The PDK used here is IHP SG13G2 with a modified .lib file: the timing, capacitance and power values were changed, while the .lef, .gds and wire RC files are unchanged. All results below are for the modified .lib, and differ from what the original PDK gives.

==> src/rtl/dumbrv_wb_sched_pkg.sv <==
// Shared types and constants for the dumbrv writeback scheduler.
package dumbrv_wb_sched_pkg;

  // Source tags carried in each queued entry.
  localparam logic SRC_EX = 1'b0;
  localparam logic SRC_LD = 1'b1;

  // Issue FSM states.
  typedef enum logic [1:0] {
    ST_IDLE  = 2'd0,
    ST_ISSUE = 2'd1,
    ST_WAIT  = 2'd2,
    ST_GAP   = 2'd3
  } state_e;

  // One queued writeback: where it came from, target register, data.
  typedef struct packed {
    logic        src;
    logic [3:0]  rd;
    logic [31:0] value;
  } wb_entry_t;

  // One-hot decode of a register index; x0 never counts as busy.
  function automatic logic [15:0] reg_onehot(input logic [3:0] r);
    logic [15:0] oh;
    oh    = 16'd1 << r;
    oh[0] = 1'b0;
    return oh;
  endfunction

endpackage

==> src/rtl/dumbrv_wb_fifo.sv <==
// Writeback FIFO: in-order storage of pending register-file writes.
module dumbrv_wb_fifo
  import dumbrv_wb_sched_pkg::*;
#(
  parameter int DEPTH = 4
) (
  input  logic                    clk,
  input  logic                    rst_n,
  input  logic                    push_i,
  input  wb_entry_t               push_data_i,
  input  logic                    pop_i,
  output wb_entry_t               head_o,
  output logic [$clog2(DEPTH):0]  count_o,
  output logic [DEPTH-1:0][3:0]   entry_reg_o,
  output logic [DEPTH-1:0]        entry_valid_o
);

  localparam int PW = $clog2(DEPTH);
  localparam int CW = PW + 1;

  wb_entry_t [DEPTH-1:0] mem_q;
  logic [PW-1:0]         wr_ptr_q;
  logic [PW-1:0]         rd_ptr_q;
  logic [CW-1:0]         count_q;
  logic                  do_push;
  logic                  do_pop;

  assign do_push = push_i && (count_q != CW'(DEPTH));
  assign do_pop  = pop_i && (count_q != '0);

  // Storage, power-of-two pointers that wrap naturally, and occupancy count.
  always_ff @(posedge clk or negedge rst_n) begin
    if (!rst_n) begin
      mem_q    <= '0;
      wr_ptr_q <= '0;
      rd_ptr_q <= '0;
      count_q  <= '0;
    end else begin
      if (do_push) begin
        mem_q[wr_ptr_q] <= push_data_i;
        wr_ptr_q        <= wr_ptr_q + PW'(1);
      end
      if (do_pop) begin
        rd_ptr_q <= rd_ptr_q + PW'(1);
      end
      case ({do_push, do_pop})
        2'b10:   count_q <= count_q + CW'(1);
        2'b01:   count_q <= count_q - CW'(1);
        default: count_q <= count_q;
      endcase
    end
  end

  // Expose each slot's register and whether it currently holds a live entry.
  always_comb begin
    for (int i = 0; i < DEPTH; i++) begin
      entry_reg_o[i]   = mem_q[i].rd;
      entry_valid_o[i] = ({1'b0, PW'(i) - rd_ptr_q} < count_q);
    end
  end

  assign head_o  = mem_q[rd_ptr_q];
  assign count_o = count_q;

endmodule

==> src/rtl/dumbrv_wb_sched.sv <==
// Writeback scheduler: arbitrates execute/load results into a FIFO and
// issues them one at a time to the two register-file write ports.
module dumbrv_wb_sched
  import dumbrv_wb_sched_pkg::*;
#(
  parameter int DEPTH = 4
) (
  input  logic        clk,
  input  logic        rst_n,
  input  logic        ex_valid,
  output logic        ex_ready,
  input  logic [3:0]  ex_reg,
  input  logic [31:0] ex_value,
  input  logic        ld_valid,
  output logic        ld_ready,
  input  logic [3:0]  ld_reg,
  input  logic [31:0] ld_value,
  output logic [3:0]  rf_wr1_reg,
  output logic [31:0] rf_wr1_value,
  input  logic        rf_wr1_done,
  output logic [3:0]  rf_wr2_reg,
  output logic [31:0] rf_wr2_value,
  input  logic        rf_wr2_done,
  output logic [15:0] busy_mask,
  output logic        idle,
  output logic        err
);

  localparam int CW = $clog2(DEPTH) + 1;

  state_e               state_q, state_d;
  logic                 rr_q, rr_d;
  logic                 started_q;
  logic                 err_q, err_d;
  wb_entry_t            head;
  wb_entry_t            push_data;
  logic [CW-1:0]        count;
  logic [DEPTH-1:0][3:0] entry_reg;
  logic [DEPTH-1:0]     entry_valid;
  logic                 push;
  logic                 pop;
  logic                 avail;
  logic                 grant_ex;
  logic                 grant_ld;
  logic                 any_done;
  logic                 done_match;
  logic                 done_other;

  dumbrv_wb_fifo #(
    .DEPTH(DEPTH)
  ) u_fifo (
    .clk          (clk),
    .rst_n        (rst_n),
    .push_i       (push),
    .push_data_i  (push_data),
    .pop_i        (pop),
    .head_o       (head),
    .count_o      (count),
    .entry_reg_o  (entry_reg),
    .entry_valid_o(entry_valid)
  );

  // Round-robin arbitration on the registered count; x0 writes are granted but dropped.
  always_comb begin
    avail     = started_q && (count != CW'(DEPTH));
    grant_ld  = avail && ld_valid && (!ex_valid || (rr_q == SRC_LD));
    grant_ex  = avail && ex_valid && (!ld_valid || (rr_q == SRC_EX));
    rr_d      = rr_q;
    push      = 1'b0;
    push_data = '0;
    if (ex_valid && ld_valid && avail) begin
      rr_d = grant_ld ? SRC_EX : SRC_LD;
    end
    if (grant_ld) begin
      push_data = '{src: SRC_LD, rd: ld_reg, value: ld_value};
      push      = (ld_reg != 4'd0);
    end else if (grant_ex) begin
      push_data = '{src: SRC_EX, rd: ex_reg, value: ex_value};
      push      = (ex_reg != 4'd0);
    end
  end

  assign ex_ready = grant_ex;
  assign ld_ready = grant_ld;

  // Issue FSM next state, port drive, pop and protocol-error detection.
  always_comb begin
    state_d      = state_q;
    pop          = 1'b0;
    err_d        = err_q;
    rf_wr1_reg   = '0;
    rf_wr1_value = '0;
    rf_wr2_reg   = '0;
    rf_wr2_value = '0;
    any_done     = rf_wr1_done || rf_wr2_done;
    done_match   = (head.src == SRC_EX) ? rf_wr1_done : rf_wr2_done;
    done_other   = (head.src == SRC_EX) ? rf_wr2_done : rf_wr1_done;
    case (state_q)
      ST_IDLE: begin
        if (count != '0) state_d = ST_ISSUE;
        if (any_done) err_d = 1'b1;
      end
      ST_ISSUE: begin
        if (head.src == SRC_EX) begin
          rf_wr1_reg   = head.rd;
          rf_wr1_value = head.value;
        end else begin
          rf_wr2_reg   = head.rd;
          rf_wr2_value = head.value;
        end
        state_d = ST_WAIT;
        if (any_done) err_d = 1'b1;
      end
      ST_WAIT: begin
        if (head.src == SRC_EX) rf_wr1_value = head.value;
        else                    rf_wr2_value = head.value;
        if (done_match) begin
          state_d = ST_GAP;
          pop     = 1'b1;
        end
        if (done_other) err_d = 1'b1;
      end
      ST_GAP: begin
        state_d = ST_IDLE;
        if (any_done) err_d = 1'b1;
      end
      default: state_d = ST_IDLE;
    endcase
  end

  // Busy registers: every live FIFO slot, which includes the in-flight head.
  always_comb begin
    busy_mask = '0;
    for (int i = 0; i < DEPTH; i++) begin
      if (entry_valid[i]) busy_mask = busy_mask | reg_onehot(entry_reg[i]);
    end
  end

  assign idle = (count == '0) && (state_q == ST_IDLE);
  assign err  = err_q;

  // State, arbitration pointer, post-reset ready enable and sticky error.
  always_ff @(posedge clk or negedge rst_n) begin
    if (!rst_n) begin
      state_q   <= ST_IDLE;
      rr_q      <= SRC_LD;
      started_q <= 1'b0;
      err_q     <= 1'b0;
    end else begin
      state_q   <= state_d;
      rr_q      <= rr_d;
      started_q <= 1'b1;
      err_q     <= err_d;
    end
  end

endmodule

==> config.mk <==
export PLATFORM = ihp-sg13g2
export DESIGN_NAME = dumbrv_wb_sched
export DESIGN_NICKNAME = d
export VERILOG_FILES = /design/src/rtl/dumbrv_wb_sched_pkg.sv /design/src/rtl/dumbrv_wb_fifo.sv /design/src/rtl/dumbrv_wb_sched.sv
export SDC_FILE = /design/constraint.sdc
export NUM_CORES = 1
export LEC_CHECK = 0
export ABC_CLOCK_PERIOD_IN_PS = 2330
export BUFFER_PORTS_ARGS = -buffer_cell sg13g2_buf_2
export CAP_MARGIN = 0
export CORE_ASPECT_RATIO = 0.6
export CORE_MARGIN = 20
export CORE_UTILIZATION = 30
export DETAILED_ROUTE_END_ITERATION = 8
export GPL_ROUTABILITY_DRIVEN = 1
export LIB_FILES = /design/modified/sg13g2_stdcell_typ_1p20V_25C.lib
export PLACE_DENSITY = 0.49
export SLEW_MARGIN = 20
export SYNTH_ARGS = -nofsm -noshare
export SYNTH_HDL_FRONTEND = slang
export SYNTH_SLANG_ARGS = --single-unit
==> constraint.sdc <==
create_clock -name clk -period 2.33 [get_ports clk]
set_input_delay 0.699 -clock clk [delete_from_list [all_inputs] [get_ports clk]]
set_output_delay 0.699 -clock clk [all_outputs]
set_load 0.03 [all_outputs]
==> ihp-sg13g2_excerpts/config.mk <==
# Excerpt of ihp-sg13g2/config.mk
# A value set with ?= is a default, which the design's own settings replace.
export DONT_USE_CELLS += \
sg13g2_lgcp_1 \
sg13g2_sighold \
sg13g2_slgcp_1 \
sg13g2_dfrbp_2
export IO_PLACER_V ?= Metal2
export IO_PLACER_H ?= Metal3
export CORE_MARGIN ?= 17.5
export PLACE_DENSITY ?= 0.65
export MIN_ROUTING_LAYER    ?= Metal2
export MAX_ROUTING_LAYER    ?= Metal5
==> ihp-sg13g2_excerpts/tech.lef <==
# Excerpt of ihp-sg13g2/lef/sg13g2_tech.lef
LAYER Metal1
  TYPE ROUTING ;
  DIRECTION HORIZONTAL ;
  PITCH 0.42 ;
  WIDTH 0.16 ;
END Metal1
LAYER Metal2
  TYPE ROUTING ;
  DIRECTION VERTICAL ;
  PITCH 0.48 ;
  WIDTH 0.20 ;
END Metal2
LAYER Metal3
  TYPE ROUTING ;
  DIRECTION HORIZONTAL ;
  PITCH 0.42 ;
  WIDTH 0.20 ;
END Metal3
LAYER Metal4
  TYPE ROUTING ;
  DIRECTION VERTICAL ;
  PITCH 0.48 ;
  WIDTH 0.20 ;
END Metal4
LAYER Metal5
  TYPE ROUTING ;
  DIRECTION HORIZONTAL ;
  PITCH 0.42 ;
  WIDTH 0.20 ;
END Metal5
# Excerpt of ihp-sg13g2/lef/sg13g2_stdcell.lef
SITE CoreSite
  CLASS CORE ;
  SIZE 0.48 BY 3.78 ;
END CoreSite
==> ihp-sg13g2_excerpts/setRC.tcl <==
# Excerpt of ihp-sg13g2/setRC.tcl
# Resistance in kohm and capacitance in pF, per um of wire. Final timing uses extracted values instead.
set_layer_rc -layer Metal2 -resistance 2.53519E-03 -capacitance 1.69121E-04
set_layer_rc -layer Metal3 -resistance 1.54329E-03 -capacitance 1.82832E-04
set_layer_rc -layer Metal4 -resistance 6.31424E-04 -capacitance 1.66454E-04
set_layer_rc -layer Metal5 -resistance 6.84051E-04 -capacitance 8.57431E-05
set_wire_rc -signal -resistance 2.07259E-03 -capacitance 1.73072E-04
set_wire_rc -clock -resistance 2.48603E-03 -capacitance 1.44812E-04
==> ihp-sg13g2_excerpts/modified/cells.lib <==
/* modified .lib (not the original values) */
/* An excerpt, not the whole library; the values are the modified ones that the flow read. Cells:
   for some kinds of gate, the type with the most total area after synthesis of run 1. It also
   covers part of the worst setup path after layout of run 1. Some of that path's arcs have their
   delay table, with only the index points near the path's slews and loads. Further tables are
   examples, with their first few index points only. Everything else is left out. */
/* /design/modified/sg13g2_stdcell_typ_1p20V_25C.lib (modified) */
library (sg13g2_stdcell_typ_1p20V_25C) {
  delay_model : table_lookup;
  capacitive_load_unit (1,pf);
  leakage_power_unit : "1pW";
  time_unit : "1ns";
  voltage_unit : "1V";
  nom_voltage : 1.2;
  power_lut_template (POWER_7x7ds1) {
    variable_1 : input_transition_time;
    variable_2 : total_output_net_capacitance;
  }
  lu_table_template (TIMING_DELAY_7x7ds1) {
    variable_1 : input_net_transition;
    variable_2 : total_output_net_capacitance;
  }
  power_lut_template (passive_POWER_7x1ds1) {
    variable_1 : input_transition_time;
  }
  cell (sg13g2_a21oi_2) {
    area : 14.5152;
    pin (Y) {
      direction : "output";
      function : "!((A1*A2)+B1)";
      max_capacitance : 0.6;
      timing () {
        related_pin : "A1";
        timing_sense : negative_unate;
        timing_type : combinational;
        cell_rise (TIMING_DELAY_7x7ds1) {
          index_1 ("0.0186, 0.0966");
          index_2 ("0.001, 0.0468");
          values ( \
            "0.0542153, 0.22672", \
            "0.0854683, 0.267834" \
          );
        }
      }
    }
    pin (A1) {
      direction : "input";
      capacitance : 0.00482482;
    }
    pin (A2) {
      direction : "input";
      capacitance : 0.00504663;
    }
    pin (B1) {
      direction : "input";
      capacitance : 0.00468129;
    }
  }
  cell (sg13g2_a22oi_1) {
    area : 10.8486;
    cell_leakage_power : 130.533;
    pin (Y) {
      direction : "output";
      function : "!((A1*A2)+(B1*B2))";
      max_capacitance : 0.3;
      internal_power () {
        related_pin : "B2";
        rise_power (POWER_7x7ds1) {
          index_1 ("0.0186, 0.0966");
          index_2 ("0.001, 0.0234");
          values ( \
            "0.00230992, 0.00252804", \
            "0.00207353, 0.00232619" \
          );
        }
      }
    }
    pin (A1) {
      direction : "input";
      capacitance : 0.002576;
    }
    pin (A2) {
      direction : "input";
      capacitance : 0.00256942;
    }
    pin (B1) {
      direction : "input";
      capacitance : 0.00252143;
    }
    pin (B2) {
      direction : "input";
      capacitance : 0.00250277;
    }
  }
  cell (sg13g2_and2_1) {
    area : 9.072;
    cell_leakage_power : 189.902;
    pin (X) {
      direction : "output";
      function : "(A*B)";
      max_capacitance : 0.3;
      timing () {
        related_pin : "A";
        timing_sense : positive_unate;
        timing_type : combinational;
        cell_rise (TIMING_DELAY_7x7ds1) {
          index_1 ("0.0186, 0.0966");
          index_2 ("0.001, 0.0234, 0.039");
          values ( \
            "0.0696124, 0.141836, 0.187724", \
            "0.103412, 0.176657, 0.222466" \
          );
        }
      }
    }
    pin (A) {
      direction : "input";
      capacitance : 0.00259341;
    }
    pin (B) {
      direction : "input";
      capacitance : 0.00258684;
    }
  }
  cell (sg13g2_buf_1) {
    area : 7.2576;
    pin (X) {
      direction : "output";
      function : "A";
      max_capacitance : 0.3;
      timing () {
        related_pin : "A";
        timing_sense : positive_unate;
        timing_type : combinational;
        cell_fall (TIMING_DELAY_7x7ds1) {
          index_1 ("0.0186, 0.0966, 0.174");
          index_2 ("0.001, 0.0234");
          values ( \
            "0.0653459, 0.133785", \
            "0.105997, 0.176249", \
            "0.130722, 0.202695" \
          );
        }
      }
    }
    pin (A) {
      direction : "input";
      capacitance : 0.00199178;
    }
  }
  cell (sg13g2_buf_8) {
    area : 23.5872;
    cell_leakage_power : 942.058;
    pin (X) {
      direction : "output";
      function : "A";
      max_capacitance : 2.4;
      timing () {
        related_pin : "A";
        timing_sense : positive_unate;
        timing_type : combinational;
        cell_rise (TIMING_DELAY_7x7ds1) {
          index_1 ("0.0186, 0.0966");
          index_2 ("0.001, 0.1872");
          values ( \
            "0.0692793, 0.159602", \
            "0.116161, 0.207942" \
          );
        }
        cell_fall (TIMING_DELAY_7x7ds1) {
          index_1 ("0.0186, 0.0966");
          index_2 ("0.001, 0.1872, 0.312");
          values ( \
            "0.0781706, 0.159444, 0.203734", \
            "0.124246, 0.207019, 0.251384" \
          );
        }
      }
    }
    pin (A) {
      direction : "input";
      capacitance : 0.00753789;
    }
  }
  cell (sg13g2_dfrbpq_1) {
    area : 48.9888;
    cell_leakage_power : 464.57;
    pin (Q) {
      direction : "output";
      function : "IQ";
      max_capacitance : 0.3;
    }
    pin (CLK) {
      direction : "input";
      capacitance : 0.0025758;
      internal_power () {
        rise_power (passive_POWER_7x1ds1) {
          index_1 ("0.0186, 0.0966");
          values ( \
            "0.00883744, 0.0085284" \
          );
        }
      }
    }
    pin (D) {
      direction : "input";
      capacitance : 0.00132025;
    }
    pin (RESET_B) {
      direction : "input";
      capacitance : 0.00473059;
    }
    ff (IQ,IQN) {
      clear : "RESET_B'";
      clocked_on : "CLK";
      next_state : "D";
    }
  }
  cell (sg13g2_dfrbpq_2) {
    area : 50.8032;
    pin (Q) {
      direction : "output";
      function : "IQ";
      max_capacitance : 0.6;
      timing () {
        related_pin : "CLK";
        timing_sense : non_unate;
        timing_type : rising_edge;
        cell_fall (TIMING_DELAY_7x7ds1) {
          index_1 ("0.0186, 0.0966");
          index_2 ("0.001, 0.0468");
          values ( \
            "0.190147, 0.261253", \
            "0.232985, 0.304008" \
          );
        }
      }
    }
    pin (CLK) {
      direction : "input";
      capacitance : 0.00258453;
    }
    pin (D) {
      direction : "input";
      capacitance : 0.00132365;
    }
    pin (RESET_B) {
      direction : "input";
      capacitance : 0.00477157;
    }
    ff (IQ,IQN) {
      clear : "RESET_B'";
      clocked_on : "CLK";
      next_state : "D";
    }
  }
  cell (sg13g2_inv_1) {
    area : 5.4432;
    cell_leakage_power : 48.5125;
    pin (Y) {
      direction : "output";
      function : "!(A)";
      max_capacitance : 0.3;
      timing () {
        related_pin : "A";
        timing_sense : negative_unate;
        timing_type : combinational;
        cell_rise (TIMING_DELAY_7x7ds1) {
          index_1 ("0.0186, 0.0966, 0.174");
          index_2 ("0.001, 0.0234");
          values ( \
            "0.0203591, 0.0840479", \
            "0.0394351, 0.126105", \
            "0.0489647, 0.15942" \
          );
        }
      }
    }
    pin (A) {
      direction : "input";
      capacitance : 0.00243733;
    }
  }
  cell (sg13g2_mux2_1) {
    area : 18.144;
    cell_leakage_power : 307.924;
    pin (X) {
      direction : "output";
      function : "(!S*A0)+(S*A1)";
      max_capacitance : 0.3;
      timing () {
        related_pin : "A0";
        timing_sense : positive_unate;
        timing_type : combinational;
        cell_rise (TIMING_DELAY_7x7ds1) {
          index_1 ("0.0186, 0.0966, 0.174");
          index_2 ("0.001, 0.0234, 0.039");
          values ( \
            "0.0629876, 0.119291, 0.154682", \
            "0.0913016, 0.14787, 0.183338", \
            "0.110569, 0.16785, 0.203431" \
          );
        }
      }
      internal_power () {
        related_pin : "S";
        rise_power (POWER_7x7ds1) {
          index_1 ("0.0186, 0.0966, 0.174");
          index_2 ("0.001, 0.0234");
          values ( \
            "0.00726142, 0.0075659", \
            "0.00718834, 0.00747738", \
            "0.00716338, 0.00739578" \
          );
        }
      }
    }
    pin (A0) {
      direction : "input";
      capacitance : 0.002002;
    }
    pin (A1) {
      direction : "input";
      capacitance : 0.00207692;
    }
    pin (S) {
      direction : "input";
      capacitance : 0.00363622;
    }
  }
  cell (sg13g2_nand2_1) {
    area : 7.2576;
    cell_leakage_power : 134.868;
    pin (Y) {
      direction : "output";
      function : "!(A*B)";
      max_capacitance : 0.3;
    }
    pin (A) {
      direction : "input";
      capacitance : 0.00253962;
    }
    pin (B) {
      direction : "input";
      capacitance : 0.00262075;
    }
  }
  cell (sg13g2_nand3_1) {
    area : 9.072;
    pin (Y) {
      direction : "output";
      function : "!(A*B*C)";
      max_capacitance : 0.3;
      timing () {
        related_pin : "C";
        timing_sense : negative_unate;
        timing_type : combinational;
        cell_fall (TIMING_DELAY_7x7ds1) {
          index_1 ("0.0966, 0.174");
          index_2 ("0.001, 0.0234");
          values ( \
            "0.0596829, 0.161109", \
            "0.0719201, 0.180132" \
          );
        }
      }
    }
    pin (A) {
      direction : "input";
      capacitance : 0.0025342;
    }
    pin (B) {
      direction : "input";
      capacitance : 0.00264835;
    }
    pin (C) {
      direction : "input";
      capacitance : 0.00262167;
    }
  }
  cell (sg13g2_nor2b_1) {
    area : 9.072;
    cell_leakage_power : 119.837;
    pin (Y) {
      direction : "output";
      function : "!(A+!B_N)";
      max_capacitance : 0.3;
    }
    pin (A) {
      direction : "input";
      capacitance : 0.00248496;
    }
    pin (B_N) {
      direction : "input";
      capacitance : 0.00192604;
    }
  }
  cell (sg13g2_nor3_2) {
    area : 16.3296;
    pin (Y) {
      direction : "output";
      function : "!(A+B+C)";
      max_capacitance : 0.6;
      timing () {
        related_pin : "B";
        timing_sense : negative_unate;
        timing_type : combinational;
        cell_rise (TIMING_DELAY_7x7ds1) {
          index_1 ("0.0186, 0.0966, 0.174");
          index_2 ("0.001, 0.0468, 0.078");
          values ( \
            "0.0698733, 0.290947, 0.439177", \
            "0.0963831, 0.322367, 0.471182", \
            "0.112109, 0.350649, 0.499748" \
          );
        }
      }
    }
    pin (A) {
      direction : "input";
      capacitance : 0.00489574;
    }
    pin (B) {
      direction : "input";
      capacitance : 0.00488903;
    }
    pin (C) {
      direction : "input";
      capacitance : 0.00473607;
    }
  }
  cell (sg13g2_o21ai_1) {
    area : 9.072;
    cell_leakage_power : 150.702;
    pin (Y) {
      direction : "output";
      function : "!((A1+A2)*B1)";
      max_capacitance : 0.3;
      timing () {
        related_pin : "A1";
        timing_sense : negative_unate;
        timing_type : combinational;
        cell_rise (TIMING_DELAY_7x7ds1) {
          index_1 ("0.0186, 0.0966");
          index_2 ("0.001, 0.0234");
          values ( \
            "0.0494627, 0.165484", \
            "0.0705577, 0.189464" \
          );
        }
      }
    }
    pin (A1) {
      direction : "input";
      capacitance : 0.00232637;
    }
    pin (A2) {
      direction : "input";
      capacitance : 0.00230501;
    }
    pin (B1) {
      direction : "input";
      capacitance : 0.00221464;
    }
  }
  cell (sg13g2_or4_1) {
    area : 14.5152;
    cell_leakage_power : 122.868;
    pin (X) {
      direction : "output";
      function : "(A+B+C+D)";
      max_capacitance : 0.3;
      timing () {
        related_pin : "A";
        timing_sense : positive_unate;
        timing_type : combinational;
        cell_rise (TIMING_DELAY_7x7ds1) {
          index_1 ("0.0186, 0.0966, 0.174");
          index_2 ("0.001, 0.0234");
          values ( \
            "0.055391, 0.112497", \
            "0.0907166, 0.147697", \
            "0.115127, 0.17312" \
          );
        }
      }
    }
    pin (A) {
      direction : "input";
      capacitance : 0.00245846;
    }
    pin (B) {
      direction : "input";
      capacitance : 0.00237229;
    }
    pin (C) {
      direction : "input";
      capacitance : 0.00234117;
    }
    pin (D) {
      direction : "input";
      capacitance : 0.00226318;
    }
  }
  cell (sg13g2_tiehi) {
    area : 7.2576;
    cell_leakage_power : 55.7435;
    pin (L_HI) {
      direction : "output";
      function : "1";
    }
  }
  cell (sg13g2_xnor2_1) {
    area : 14.5152;
    cell_leakage_power : 157.761;
    pin (Y) {
      direction : "output";
      function : "!(A^B)";
      max_capacitance : 0.3;
      timing () {
        related_pin : "A";
        timing_sense : non_unate;
        timing_type : combinational;
        cell_rise (TIMING_DELAY_7x7ds1) {
          index_1 ("0.0186, 0.0966, 0.174");
          index_2 ("0.001, 0.0234, 0.039");
          values ( \
            "0.0391652, 0.134219, 0.19897", \
            "0.0589952, 0.15738, 0.222393", \
            "0.071314, 0.177384, 0.242959" \
          );
        }
      }
    }
    pin (A) {
      direction : "input";
      capacitance : 0.00500339;
    }
    pin (B) {
      direction : "input";
      capacitance : 0.0045286;
    }
  }
}
# results with the modified .lib
### Word level (Yosys, flattened, before mapping)

Index checks and enable logic that the tools add are counted.

* logic and storage cells: 111
* output and inout bits: 92
* register bits: 160

* eq/ne operators: 10
* $add $sub $neg: 8
* multiplexer cells: 33
* bitwise operators: 4
* $lt $le $gt $ge: 7
* reduce and logical (&&, ||, !) cells: 26
* shifts and indexed selects: 4

Operators by type and width (number)
* 148-bit bitwise mux: 1
* 32-bit 2-to-1 mux: 4
* 37-bit 2-to-1 mux: 3
* 37-bit binary-select mux with 2-bit select: 1
* 37-bit demux with 2-bit select: 1
* 16-bit 2-to-1 mux: 4
* 1-bit by 4-bit left shift with 16-bit output (first input constant): 4
* 16-bit bitwise OR: 3
* 36-bit 2-to-1 mux: 1
* 4-bit 2-to-1 mux: 4
* 2-bit by 3-bit less-than comparator with 1-bit output: 4
* 1-bit logical AND: 11
* 1-bit 2-to-1 mux: 9
* 2-bit case mux with 4 select lines: 1
* 4-bit nonzero test: 2
* 2-bit == test (second input constant): 3
* 2-bit by 3-bit less-than comparator with 1-bit output (second input constant): 2
* 3-bit case mux with 2 select lines: 1
* 2-bit by 1-bit adder with 2-bit output (second input constant): 2
* 2-bit by 1-bit == test with 1-bit output (second input constant): 2
* 2-bit 2-to-1 mux: 2
* 2-bit by 1-bit inequality test with 1-bit output (second input constant): 2
* 2-bit inequality test (second input constant): 2
* 2-bit AND reduction: 2
* 16 further kinds: 21

### Logic depth before layout (Yosys ltp)

Gate-level depths: netlist of run 1.

* depth in word-level cells: 9
* gate-level depth with buffers: 12
* mapped depth without buffers: 6

### Cells and area by module

From an unflattened synthesis of run 1, not the netlist that was laid out.

* cell total of the unflattened synthesis: 807
* area, all modules: 16719.5 µm²

By module, submodules not included
* dumbrv_wb_fifo: times used 1, cells an instance 440, area an instance 12900.3 µm²
* dumbrv_wb_sched: times used 1, cells an instance 367, area an instance 3819.2 µm²

### Least setup slack after synthesis of run 1

No wires, ideal clock.

* path type: input -> output
* start: input ld_valid
* end: output ex_ready
* stages: 5
* required time: 1631 ps
* slack: 266 ps
* arrival: 1365 ps
* path through: nand2b_1 -> and2_1 -> buf_2 -> buf_2 -> nor2b_1

* longest elaborated chain between the ends: 3

RTL lines
* from (decl): line dumbrv_wb_sched.sv:14 `input logic ld_valid,`
* 1-bit zero test: line dumbrv_wb_sched.sv:67 `grant_ex = avail && ex_valid && (!ld_valid || (rr_q == SRC_EX));`
* 1-bit logical OR: line dumbrv_wb_sched.sv:67
* 1-bit logical AND: line dumbrv_wb_sched.sv:67
* to (decl): line dumbrv_wb_sched.sv:11 `output logic ex_ready,`

No other way between the ends.

### Worst setup path in the final report of run 1

* start: register u_fifo.rd_ptr_q[0]
* end: output busy_mask[7]

* longest elaborated chain between the ends: 9
* elaborated cells between the ends (all ways): 15
* those cells by class: add/sub: 4; order compare: 4; mux: 4; bitwise: 3

RTL lines
* from (decl): line dumbrv_wb_fifo.sv:23 `logic [PW-1:0] rd_ptr_q;`
* from (signal assigned): line dumbrv_wb_fifo.sv:44 `rd_ptr_q <= rd_ptr_q + PW'(1);`
* 1-bit by 2-bit subtractor with 2-bit output: line dumbrv_wb_fifo.sv:58 `entry_valid_o[i] = ({1'b0, PW'(i) - rd_ptr_q} < count_q);`
* 2-bit by 3-bit less-than comparator with 1-bit output: line dumbrv_wb_fifo.sv:58
* 16-bit 2-to-1 mux: line dumbrv_wb_sched.sv:135 `if (entry_valid[i]) busy_mask = busy_mask | reg_onehot(entry_reg[i]);`
* 16-bit bitwise OR: line dumbrv_wb_sched.sv:135
* 16-bit 2-to-1 mux: line dumbrv_wb_sched.sv:135
* 16-bit bitwise OR: line dumbrv_wb_sched.sv:135
* 16-bit 2-to-1 mux: line dumbrv_wb_sched.sv:135
* 16-bit bitwise OR: line dumbrv_wb_sched.sv:135
* 16-bit 2-to-1 mux (*): line dumbrv_wb_sched.sv:135
* to (decl): line dumbrv_wb_sched.sv:24 `output logic [15:0] busy_mask,`

Mark *: on every way between the ends. The rest lies on a longest branch, timed or not.

### Use of the excerpt's cells after synthesis of run 1

Instances and area
* dfrbpq_1: number 160, area 7838.2 µm²
* mux2_1: number 147, area 2667.2 µm²
* a22oi_1: number 51, area 553.3 µm²
* nor2b_1: number 48, area 435.5 µm²
* and2_1: number 44, area 399.2 µm²
* buf_8: number 13, area 306.6 µm²
* nand2_1: number 35, area 254.0 µm²
* nand3_1: number 21, area 190.5 µm²
* buf_1: number 23, area 166.9 µm²
* xnor2_1: number 8, area 116.1 µm²
* inv_1: number 14, area 76.2 µm²
* o21ai_1: number 7, area 63.5 µm²
* or4_1: number 2, area 29.0 µm²
* nor3_2: number 1, area 16.3 µm²
* a21oi_2: number 1, area 14.5 µm²
* tiehi: number 1, area 7.3 µm²
* other types (19): number 167, area 2806.9 µm²
* total: number 743, area 15941.2 µm²

### Slew, load and delay along the final worst setup path of run 1

With extracted wires. A load is pins plus wire; the timer also models wire resistance, so a delay can differ from the table's value at that load.

* path type: register -> output
* clock arrival at the launching flip-flop: 0.3517 ns

Arcs
* dfrbpq_2: timing arc CLK -> Q, edge in and out rise -> fall, input wire delay 0.0000 ns, input transition 0.0248 ns, fanout 7, load capacitance 0.0351 pF, arc delay 0.2464 ns
* buf_8: timing arc A -> X, edge in and out fall -> fall, input wire delay 0.0002 ns, input transition 0.0754 ns, fanout 4, load capacitance 0.0181 pF, arc delay 0.1192 ns
* buf_1: timing arc A -> X, edge in and out fall -> fall, input wire delay 0.0004 ns, input transition 0.0299 ns, fanout 1, load capacitance 0.0063 pF, arc delay 0.0875 ns
* a21oi_2: timing arc A1 -> Y, edge in and out fall -> rise, input wire delay 0.0000 ns, input transition 0.0361 ns, fanout 1, load capacitance 0.0060 pF, arc delay 0.0803 ns
* a21oi_2: timing arc A1 -> Y, edge in and out rise -> fall, input wire delay 0.0001 ns, input transition 0.0693 ns, fanout 4, load capacitance 0.0221 pF, arc delay 0.1310 ns
* buf_1: timing arc A -> X, edge in and out fall -> fall, input wire delay 0.0003 ns, input transition 0.1088 ns, fanout 1, load capacitance 0.0063 pF, arc delay 0.1264 ns
* nor3_2: timing arc B -> Y, edge in and out fall -> rise, input wire delay 0.0001 ns, input transition 0.0387 ns, fanout 4, load capacitance 0.0190 pF, arc delay 0.1640 ns
* nand3_1: timing arc C -> Y, edge in and out rise -> fall, input wire delay 0.0002 ns, input transition 0.1645 ns, fanout 1, load capacitance 0.0035 pF, arc delay 0.0822 ns
* nand4_1: timing arc A -> Y, edge in and out fall -> rise, input wire delay 0.0000 ns, input transition 0.0533 ns, fanout 1, load capacitance 0.0108 pF, arc delay 0.0502 ns
* buf_8: timing arc A -> X, edge in and out rise -> rise, input wire delay 0.0003 ns, input transition 0.0496 ns, fanout 1, load capacitance 0.0322 pF, arc delay 0.1030 ns

* arrival: 1.5438 ns
* required time: 1.6310 ns
* slack: 0.0872 ns

# results with the modified .lib
==> results_dict.tcl, run 1 <==
set metrics [dict create \
    status "complete, but fails checks" \
    violations "max-fanout violations" \
    grt_pass1_wl_um 55420 \
    crit_fanout 7 \
    syn_nets 821 \
    final_cell_count_no_fill 1008 \
    synthFlopType "dfrbpq_1" \
    die_h_um 218.6 \
    cts_max_path_buffers 3 \
    drt_iter0_markers 180 \
    peakVddDrop_mv 6.995 \
    place_inst 950 \
    p_per_area_mw_per_mm2 581.5 \
    fin_setup_tns_ps 0 \
    port_buffers 168 \
    synth_area_leaders "dfrbpq_1 (49%), mux2_1 (17%), mux4_1 (8.8%)" \
    maxCapViolations 0 \
    p_switching_mw 3.497 \
    p_leak_nw 2131 \
    clkSlewWorstSetupHoldPaths_ps 30 \
    hold_depth 2 \
    initial_core_util_pct 30.86 \
    synth_cells 743 \
    fanout_violations 1 \
    route.metal4.wl_um 281 \
    min_period_over_period_pct 96.26 \
    finalSetupViolCount 0 \
    ys_seq_area_share_pct 49.17 \
    synth_top_area_share_pct 49.17 \
    r2r_start "u_fifo.count_o[2]$_DFFE_PN0P_" \
    max_slew.worst_pin.slew_ps 301.2 \
    grt_usage_pct 6.652 \
    max_freq_mhz 445.9 \
    dpl_cell_area_sq_mm 0.01740 \
    dp_hpwl_um 29180 \
    fin_crit_ps 2243 \
    cts_tree "built" \
    critPathBufInv 4 \
    cts-root-buf "buf_16" \
    grt_pass1_vias 7300 \
    rsz0062_at_grt "true" \
    wl_per_cell_um 36.93 \
    synth_cell_type_count 35 \
    clock_latency_ps 360 \
    syn_area_per_cell_sq_um 21.46 \
    taps 0 \
    firstDrtPassIters 4 \
    slowest_delay_ps 250 \
    path_class "reg2out" \
    regToRegEndpoint "u_fifo.mem_q[80]$_DFFE_PN0P_" \
    core-area_sq_mm 0.05166 \
    gp_congestion 0.5516 \
    grt_antenna_before_repair 0 \
    p_comb_share_pct 34.4 \
    final_nets 1088 \
    min_from "u_fifo.mem_q[73]$_DFFE_PN0P_" \
    end_kind "output port" \
    drt-total-wl_um 37220 \
    critical_path_arrival_ps 1540 \
    num_rows 46 \
    grt_max_degree 17 \
    syn_area_sq_mm 0.01594 \
    synth_top_area_cell "dfrbpq_1" \
    vias 6397 \
    whs_endpoint "u_fifo.mem_q[73]$_DFFE_PN0P_" \
    path_cells "buf_8, buf_1, a21oi_2, a21oi_2, buf_1, nor3_2, nand3_1, nand4_1, buf_8" \
    io_pins 170 \
    worst_setup_path_start_kind "register" \
    die_x_um 337.6 \
    antenna_left 0 \
    cts_buffers 49 \
    metal2Wirelength_um 17430 \
    wl_metal3_um 19500 \
    drc_errors 0 \
    r2r_setup_slack_ps 390 \
    power_switching_share_pct 30.00 \
    power_frac_seq_pct 40.4 \
    drive_gt1_share_pct 28.47 \
    slew_viol_final 0 \
    ys_seq_elements 160 \
    relSlewSlack_pct 87.99 \
    globalRoute.totalOverflow 0 \
    hold_violations 0 \
    crit_required_ps 1630 \
    ff2ff_path_depth 8 \
    syn_to_final_growth_pct 25.72 \
    ys_warn_count 1 \
    viasPerCell 6.346 \
    cp_top_family "buffers and inverters" \
    dieArea_sq_mm 0.07379 \
    hold_path.class "reg2reg" \
    internal_power_mw 8.156 \
    skew_ps 9.311 \
    n_antenna_cell 0 \
    cts_max_level 5 \
    ctsHoldBuffers 0 \
    final_cell_area_sq_mm 0.02004 \
    p_clk_share_pct 25.3 \
    clock_sinks 160 \
    crit_slowest_cell "dfrbpq_2" \
]
## flip-flops by register name (all words and copies together) (netlist names)
name	flops
state_q	2
u_fifo.count_o	3
u_fifo.entry_reg_o	16
u_fifo.rd_ptr_q	2
err	1
u_fifo.mem_q	132
rr_q	1
started_q	1
u_fifo.wr_ptr_q	2
## layout make-up
cell class	instances	area (sq um)
clock buffers	49	2223
fillers	3090	31620
inverters	15	83.46
multi-input cells	496	7063
flip-flops and latches	160	7847
tie cells	2	14.52
repair buffers	286	2812
## synthesized netlist by cell type (2+ instances only)
cell	number
a21o_1	2
a21oi_1	5
a221oi_1	3
a22oi_1	51
and2_1	44
and3_1	2
buf_1	23
buf_16	5
buf_2	17
buf_4	12
buf_8	13
dfrbpq_1	160
inv_1	14
mux2_1	147
mux4_1	37
nand2_1	35
nand2b_1	9
nand3_1	21
nand3b_1	5
nor2_1	50
nor2b_1	48
nor3_1	10
o21ai_1	7
or2_1	3
or4_1	2
xnor2_1	8
xor2_1	2
## power groups by stage
stage	sequential, mW	clock (mW)	combinational [mW]
3_5_place_dp	4.71	0	3.88
4_1_cts	4.70	2.98	3.94
5_1_grt	4.81	3.11	4.42
3_3_place_gp	4.73	0	3.87
2_1_floorplan	4.45	0	2.98
6_report	4.70	2.94	4.01
## timing repair
action                     in CTS  in global routing
setup endpoints to repair      80                 74
resized for setup              23                 42
hold endpoints to repair        0                  0
pin swaps                       0                 18
setup buffers                   2                  7
## stage by stage
stage | hold WS (ps) | total power [mW] | utilization (%) | worst slack [ps]
after floorplan | 261.5 | 7.429 | - | 266.0
after global placement | 273.3 | 8.603 | 33.69 | 145.2
after detailed placement | 276.5 | 8.588 | 33.69 | 162.1
after CTS | 284.8 | 11.62 | 38.19 | 10.91
after global routing | 310.7 | 12.34 | 38.80 | -58.35
final | 285.2 | 11.66 | 38.80 | 87.17
## worst min-delay path, delay by kind of cell, from the launching register on
kind            cells  cell delay, ps
compound gates      1              30
flops               1             200
simple gates        1              30
## cells in the final DEF (no fill, tap or decap), types with 37 or more instances in the layout
master    count
mux2_1      147
buf_2       184
and2_1       42
nor2b_1      45
nor2_1       47
mux4_1       37
buf_16       49
a22oi_1      51
buf_1        74
dfrbpq_1    155
## kinds of logic after synthesis
group,after synthesis,share of synthesized area (%)
flip-flops,160,49.17
AO/OA/AOI/OAI,69,4.677
XOR/XNOR,10,0.9105
buffers and inverters,85,6.977
AND/OR/NAND/NOR,233,12.60
multiplexers,184,25.57
other,2,0.09105
## routing by layer
metal / vias up / part of all wire [%] / global-route usage, %
Metal3: 50 / 52 / 12.85
Metal2: 3011 / 47 / 13.78
Metal4: 4 / 0.75 / 0
Metal5: - / 0.016 / 0
Metal1: 3332 / - / -
## worst max path at each step
stage,start,endpoint,cells after the start
2_1_floorplan,ld_valid,ex_ready,5
3_3_place_gp,ex_valid,u_fifo.mem_q[131]$_DFFE_PN0P_,8
3_5_place_dp,ex_valid,u_fifo.mem_q[94]$_DFFE_PN0P_,8
4_1_cts,u_fifo.rd_ptr_q[0]$_DFFE_PN0P_,rf_wr2_value[3],5
5_1_grt,u_fifo.rd_ptr_q[1]$_DFFE_PN0P_,busy_mask[1],7
6_report,u_fifo.rd_ptr_q[0]$_DFFE_PN0P_,busy_mask[7],9
No activity file was read; power rests on OpenSTA's default activity.
==> inputs of run 2 (changes only) <==
--- a/config.mk
+++ b/config.mk
@@ -18,4 +18,5 @@
 export SLEW_MARGIN = 20
 export SYNTH_ARGS = -nofsm -noshare
 export SYNTH_HDL_FRONTEND = slang
+export SYNTH_HIERARCHICAL = 1
 export SYNTH_SLANG_ARGS = --single-unit
# results with the modified .lib
==> results_dict.tcl, run 2 <==
set metrics [dict create \
    clock_latency_ps 360 \
    final_nets 1162 \
    crit_required_ps 1630 \
    dp_hpwl_um 31750 \
    num_rows 47 \
    synth_top_area_cell "dfrbpq_1" \
    synth_cell_type_count 36 \
    synthFlopType "dfrbpq_1" \
    final_cell_area_sq_mm 0.02125 \
    clock_sinks 160 \
    max_slew.worst_pin.slew_ps 391.7 \
    io_pins 170 \
    largest_reg_flops 132 \
    die_x_um 344.8 \
    grt_pass1_vias 7780 \
    grt_max_degree 17 \
    synth.most_common_cell "dfrbpq_1" \
    top_register "u_fifo/mem_q" \
    slew_viol_final 0 \
    fanout_violations 1 \
    path_class "reg2out" \
    violations "max-fanout violations" \
    firstDrtPassIters 6 \
    p_per_area_mw_per_mm2 552.3 \
    slowest_delay_ps 260 \
    finalSetupViolCount 0 \
    taps 0 \
    cts_buffers 49 \
    cts_max_path_buffers 3 \
    end_kind "output port" \
    gp_congestion 0.5185 \
    n_antenna_cell 0 \
    rsz0062_at_grt "true" \
    peakVddDrop_mv 3.282 \
    fin_setup_tns_ps 0 \
    maxCapViolations 0 \
    initial_core_util_pct 30.92 \
    wl_metal3_um 20530 \
    port_buffers 168 \
    syn_nets 885 \
    relSlewSlack_pct 84.38 \
    cts-root-buf "buf_16" \
    dieArea_sq_mm 0.07684 \
    route.metal4.wl_um 304 \
    synthTopCellsByCount "dfrbpq_1 (160), mux2_1 (150), nand3_1 (82)" \
    final_common_cell "dfrbpq_1" \
    drt-total-wl_um 40180 \
    synth_cells 807 \
    critical_path_arrival_ps 1550 \
    grt_antenna_before_repair 0 \
    viasPerCell 6.400 \
    grt_usage_pct 6.806 \
    synth_area_leaders "dfrbpq_1 (47%), mux2_1 (16%), mux4_1 (8.4%)" \
    die_h_um 222.9 \
    globalRoute.totalOverflow 0 \
    syn_area_sq_mm 0.01672 \
    min_period_over_period_pct 96.45 \
    wl_per_cell_um 37.14 \
    cts_max_level 5 \
    ctsHoldBuffers 0 \
    whs_ps 316.2 \
    ys_warn_count 4 \
    skew_ps 7.269 \
    dpl_cell_area_sq_mm 0.01827 \
    crit_fanout 7 \
    fin_crit_ps 2247 \
    ys_seq_area_share_pct 46.88 \
    metal2Wirelength_um 19340 \
    worst_setup_path_start_kind "register" \
    synth_top_area_share_pct 46.88 \
    p_leak_nw 2218 \
    syn_to_final_growth_pct 27.08 \
    clkSlewWorstSetupHoldPaths_ps 30 \
    syn_area_per_cell_sq_um 20.72 \
    cts_tree "built" \
    core-area_sq_mm 0.05407 \
    crit_slowest_cell "dfrbpq_2" \
    grt_pass1_wl_um 59100 \
    antenna_left 0 \
    layout_common_cells "dfrbpq_1 (156), buf_2 (155), mux2_1 (150), buf_1 (94), nand3_1 (82)" \
    hold_path.class "reg2reg" \
    vias 6925 \
    max_freq_mhz 445.0 \
    drc_errors 0 \
    hold_violations 0 \
    drive_gt1_share_pct 26.62 \
    path_cells "mux4_1, nor2b_2, buf_8, buf_1, and2_1, buf_4" \
    status "complete, but fails checks" \
    drt_iter0_markers 237 \
    ys_seq_elements 160 \
    r2r_setup_slack_ps 460 \
]
run 2: changes by cell type in the layout (fill, tap and decap cells not counted), moves of 20 or more:
cell | previous run | this run
nand3_1 | 21 | 82
a22oi_1 | 51 | 4
nor2b_1 | 45 | 5
a21oi_1 | 2 | 40
and2_1 | 42 | 75
buf_2 | 184 | 155
nand2_1 | 35 | 13
buf_1 | 74 | 94
nor2_1 | 47 | 27
run 2: timing repair:
item	4_1_cts	5_1_grt
gates resized for setup	17	82
setup endpoints to repair	83	54
endpoints found under the hold margin	0	0
pin swaps	2	6
setup buffers	7	8
run 2: stage by stage:
stage	util, %	std cells	power [mW]	setup slack (ps)
floorplan	-	807	7.337	374.7
global placement	33.80	1019	8.435	133.2
detailed placement	33.80	1019	8.446	108.0
CTS	38.14	1075	11.51	10.31
global route	39.30	1082	12.39	-40.97
finish	39.30	1082	11.73	82.76
run 2: layout make-up:
type	instances	area, sq um
Fill cell	3297	32820
Sequential cell	160	7845
Multi-Input combinational cell	554	7706
Timing Repair Buffer	308	3409
Clock buffer	49	2223
Inverter	9	48.99
Tie cell	2	14.52
run 2: critical path, delay by kind of cell, from the launching register on:
kind	cells	cell delay (ps)
buffers and inverters	3	430
flip-flops	1	260
multiplexers	1	250
AND/OR/NAND/NOR	2	250
run 2: logic make-up (layout without fill, tap and decap cells):
group,count (synthesis),count (layout),synth area share [%]
flops,160,160,46.88
other cells,2,2,0.08682
simple gates,304,304,17.14
xor+xnor,6,6,0.5209
buf+inv,91,366,7.412
mux,187,187,24.71
compound gates,57,57,3.255
run 2: layer usage:
layer   track usage [%]  up-vias  part of all wire [%]
Metal1                -     3604                     -
Metal2            14.48     3270                    48
Metal3            12.83       51                    51
Metal4          0.02813        0                  0.76
Metal5                0        -                     0
run 2: power breakdown:
| part | total (mW) | internal (mW) | switching [mW] |
|---|---|---|---|
| registers | 4.59 | 4.16 | 0.427 |
| logic | 4.18 | 2.07 | 2.11 |
| clock network | 2.97 | 1.94 | 1.02 |
run 2: path summary, 6_finish.rpt:
kind,to,start,depth (start not counted)
worst max-delay path,rf_wr1_value[28],u_fifo/rd_ptr_q[0]$_DFFE_PN0P_,6
worst min-delay path,u_fifo/mem_q[61]$_DFFE_PN0P_,u_fifo/mem_q[61]$_DFFE_PN0P_,1
worst max register to register,u_fifo/mem_q[90]$_DFFE_PN0P_,u_fifo/count_o[2]$_DFFE_PN0P_,7
worst min register to register,u_fifo/mem_q[61]$_DFFE_PN0P_,u_fifo/mem_q[61]$_DFFE_PN0P_,1
max in group asynchronous,u_fifo/entry_reg_o[11]$_DFFE_PN0P_,rst_n,3
min in group asynchronous,u_fifo/mem_q[53]$_DFFE_PN0P_,rst_n,2
==> inputs of run 3 (changes only) <==
--- a/config.mk
+++ b/config.mk
@@ -5,16 +5,15 @@
 export SDC_FILE = /design/constraint.sdc
 export NUM_CORES = 1
 export LEC_CHECK = 0
-export ABC_CLOCK_PERIOD_IN_PS = 2330
+export ABC_CLOCK_PERIOD_IN_PS = 1900
 export BUFFER_PORTS_ARGS = -buffer_cell sg13g2_buf_2
 export CAP_MARGIN = 0
 export CORE_ASPECT_RATIO = 0.6
-export CORE_MARGIN = 20
 export CORE_UTILIZATION = 30
 export DETAILED_ROUTE_END_ITERATION = 8
 export GPL_ROUTABILITY_DRIVEN = 1
 export LIB_FILES = /design/modified/sg13g2_stdcell_typ_1p20V_25C.lib
-export PLACE_DENSITY = 0.49
+export PLACE_DENSITY = 0.51
 export SLEW_MARGIN = 20
 export SYNTH_ARGS = -nofsm -noshare
 export SYNTH_HDL_FRONTEND = slang
==> constraint.sdc (replaced) <==
create_clock -name clk -period 1.9 [get_ports clk]
set_input_delay 0.57 -clock clk [delete_from_list [all_inputs] [get_ports clk]]
set_output_delay 0.57 -clock clk [all_outputs]
set_load 0.03 [all_outputs]
# results with the modified .lib
==> results_dict.tcl, run 3 (synthesized netlist as in run 2, its figures left out) <==
set metrics [dict create \
    status "complete, but fails checks" \
    violations "max-fanout violations, negative setup slack" \
    whs_endpoint "rr_q$_DFFE_PN1P_" \
    fin_crit_ps 2096 \
    final_nets 1191 \
    r2r_start "u_fifo/count_o[1]$_DFFE_PN0P_" \
    ctsHoldBuffers 0 \
    taps 0 \
    fill_cells 3134 \
    io_pins 170 \
    slew_viol_final 0 \
    clock_latency_ps 360 \
    grt_max_degree 17 \
    fin_setup_tns_ps -10170 \
    final_core_util_pct 42.25 \
    cts_max_level 5 \
    antenna_left 0 \
    core-area_sq_mm 0.05522 \
    dpl_cell_area_sq_mm 0.01886 \
    ff2ff_path_depth 10 \
    regToRegEndpoint "u_fifo/mem_q[50]$_DFFE_PN0P_" \
    wl_metal3_um 19850 \
    drc_errors 0 \
    worst_slack_ps -196.3 \
    clkSlewWorstSetupHoldPaths_ps 20 \
    end_kind "output port" \
    grt_pass1_wl_um 58660 \
    fanout_violations 1 \
    globalRoute.totalOverflow 0 \
    cts_tree "built" \
    hold_violations 0 \
    drt_iter0_markers 376 \
    p_leak_nw 2284 \
    die_x_um 339.8 \
    path_class "reg2out" \
    skew_ps 7.276 \
    wl_per_cell_um 35.65 \
    drt-total-wl_um 39610 \
    hold_depth 1 \
    num_rows 48 \
    grt_usage_pct 6.966 \
    fin_total_pwr_mw 15.23 \
    dp_hpwl_um 30180 \
    port_buffers 168 \
    vias 7146 \
    peakVddDrop_mv 5.099 \
    metal2Wirelength_um 19030 \
    min_from "rr_q$_DFFE_PN1P_" \
    p_per_area_mw_per_mm2 652.8 \
    rsz0062_at_grt "true" \
    dieArea_sq_mm 0.07403 \
    maxCapViolations 0 \
    cts_buffers 49 \
    final_common_cell "dfrbpq_1" \
    n_antenna_cell 0 \
    gp_congestion 0.5452 \
    grt_antenna_before_repair 0 \
    drive_gt1_share_pct 30.78 \
    firstDrtPassIters 4 \
    hold_path.class "reg2reg" \
    crit_required_ps 1330 \
    max_slew.worst_pin.slew_ps 331.5 \
    syn_to_final_growth_pct 39.52 \
    critical_path_arrival_ps 1530 \
    viasPerCell 6.432 \
    r2r_setup_slack_ps 100 \
    grt_pass1_vias 7808 \
    relSlewSlack_pct 86.78 \
    cts-root-buf "buf_16" \
    final_cell_area_sq_mm 0.02333 \
    route.metal4.wl_um 729 \
    crit_fanout 8 \
    initial_core_util_pct 30.28 \
    largest_reg_flops 132 \
    clock_sinks 160 \
    min_period_over_period_pct 110.3 \
    die_h_um 217.9 \
    top_register "u_fifo/mem_q" \
    worst_setup_path_start_kind "register" \
    finalSetupViolCount 83 \
    layout_common_cells "dfrbpq_1 (156), mux2_1 (150), buf_8 (137), buf_2 (98), buf_1 (86)" \
    cts_max_path_buffers 3 \
    max_freq_mhz 477.0 \
    whs_ps 316.4 \
]
## run 3: final cells by class
type	count	area [sq um]	area share [%]
Sequential cell	160	7845	33.63
Timing Repair Buffer	337	5409	23.19
Multi-Input combinational cell	554	7786	33.37
Tie cell	2	14.52	0.06222
Inverter	9	50.80	0.2178
Clock buffer	49	2223	9.528
## run 3: power by group
| group | switching [mW] | internal, mW | total [mW] |
|---|---|---|---|
| clock | 1.25 | 2.38 | 3.64 |
| sequential | 0.529 | 5.10 | 5.63 |
| combinational | 2.76 | 3.20 | 5.96 |
## run 3: repair_timing
item | CTS | global route
setup buffers | 16 | 10
resized for setup | 246 | 34
setup endpoints to repair | 87 | 88
pin swaps | 30 | 29
hold endpoints to repair | 0 | 0
## run 3: worst max-delay path by stage
stage / endpoint / start / slack [ps] / cells past startpoint
6_report: busy_mask[5] / u_fifo/rd_ptr_q[0]$_DFFE_PN0P_ / -200 / 8
5_1_grt: busy_mask[4] / u_fifo/rd_ptr_q[1]$_DFFE_PN0P_ / -290 / 7
3_3_place_gp: rf_wr2_value[0] / u_fifo/rd_ptr_q[0]$_DFFE_PN0P_ / 20 / 5
2_1_floorplan: u_fifo/mem_q[44]$_DFFE_PN0P_ / ex_valid / 70 / 11
3_5_place_dp: u_fifo/mem_q[94]$_DFFE_PN0P_ / ld_valid / -7 / 9
4_1_cts: busy_mask[2] / u_fifo/rd_ptr_q[0]$_DFFE_PN0P_ / -200 / 8
## run 3: per-stage QoR
step                      cells  worst slack, ps
final                      1111           -196.3
after global routing       1111           -288.2
after CTS                  1102           -196.0
after detailed placement   1037           -7.052
after global placement     1037            18.02
after floorplan             807            73.97
## run 3: metal layers
layer,up-vias,track usage [%],share of wire [%]
Metal2,3352,14.83,48
Metal4,0,0.1156,1.8
Metal3,124,13.02,50
Metal5,-,0,0
Metal1,3670,-,-
## run 3: worst max-delay path: stages, from the launching register on
cell and delay (ps):
dfrbpq_2 250, buf_8 120, a221oi_1 170, or2_1 120, nand3b_1 100, buf_2 140, nor2_2 60, or4_1 100
buf_8 110
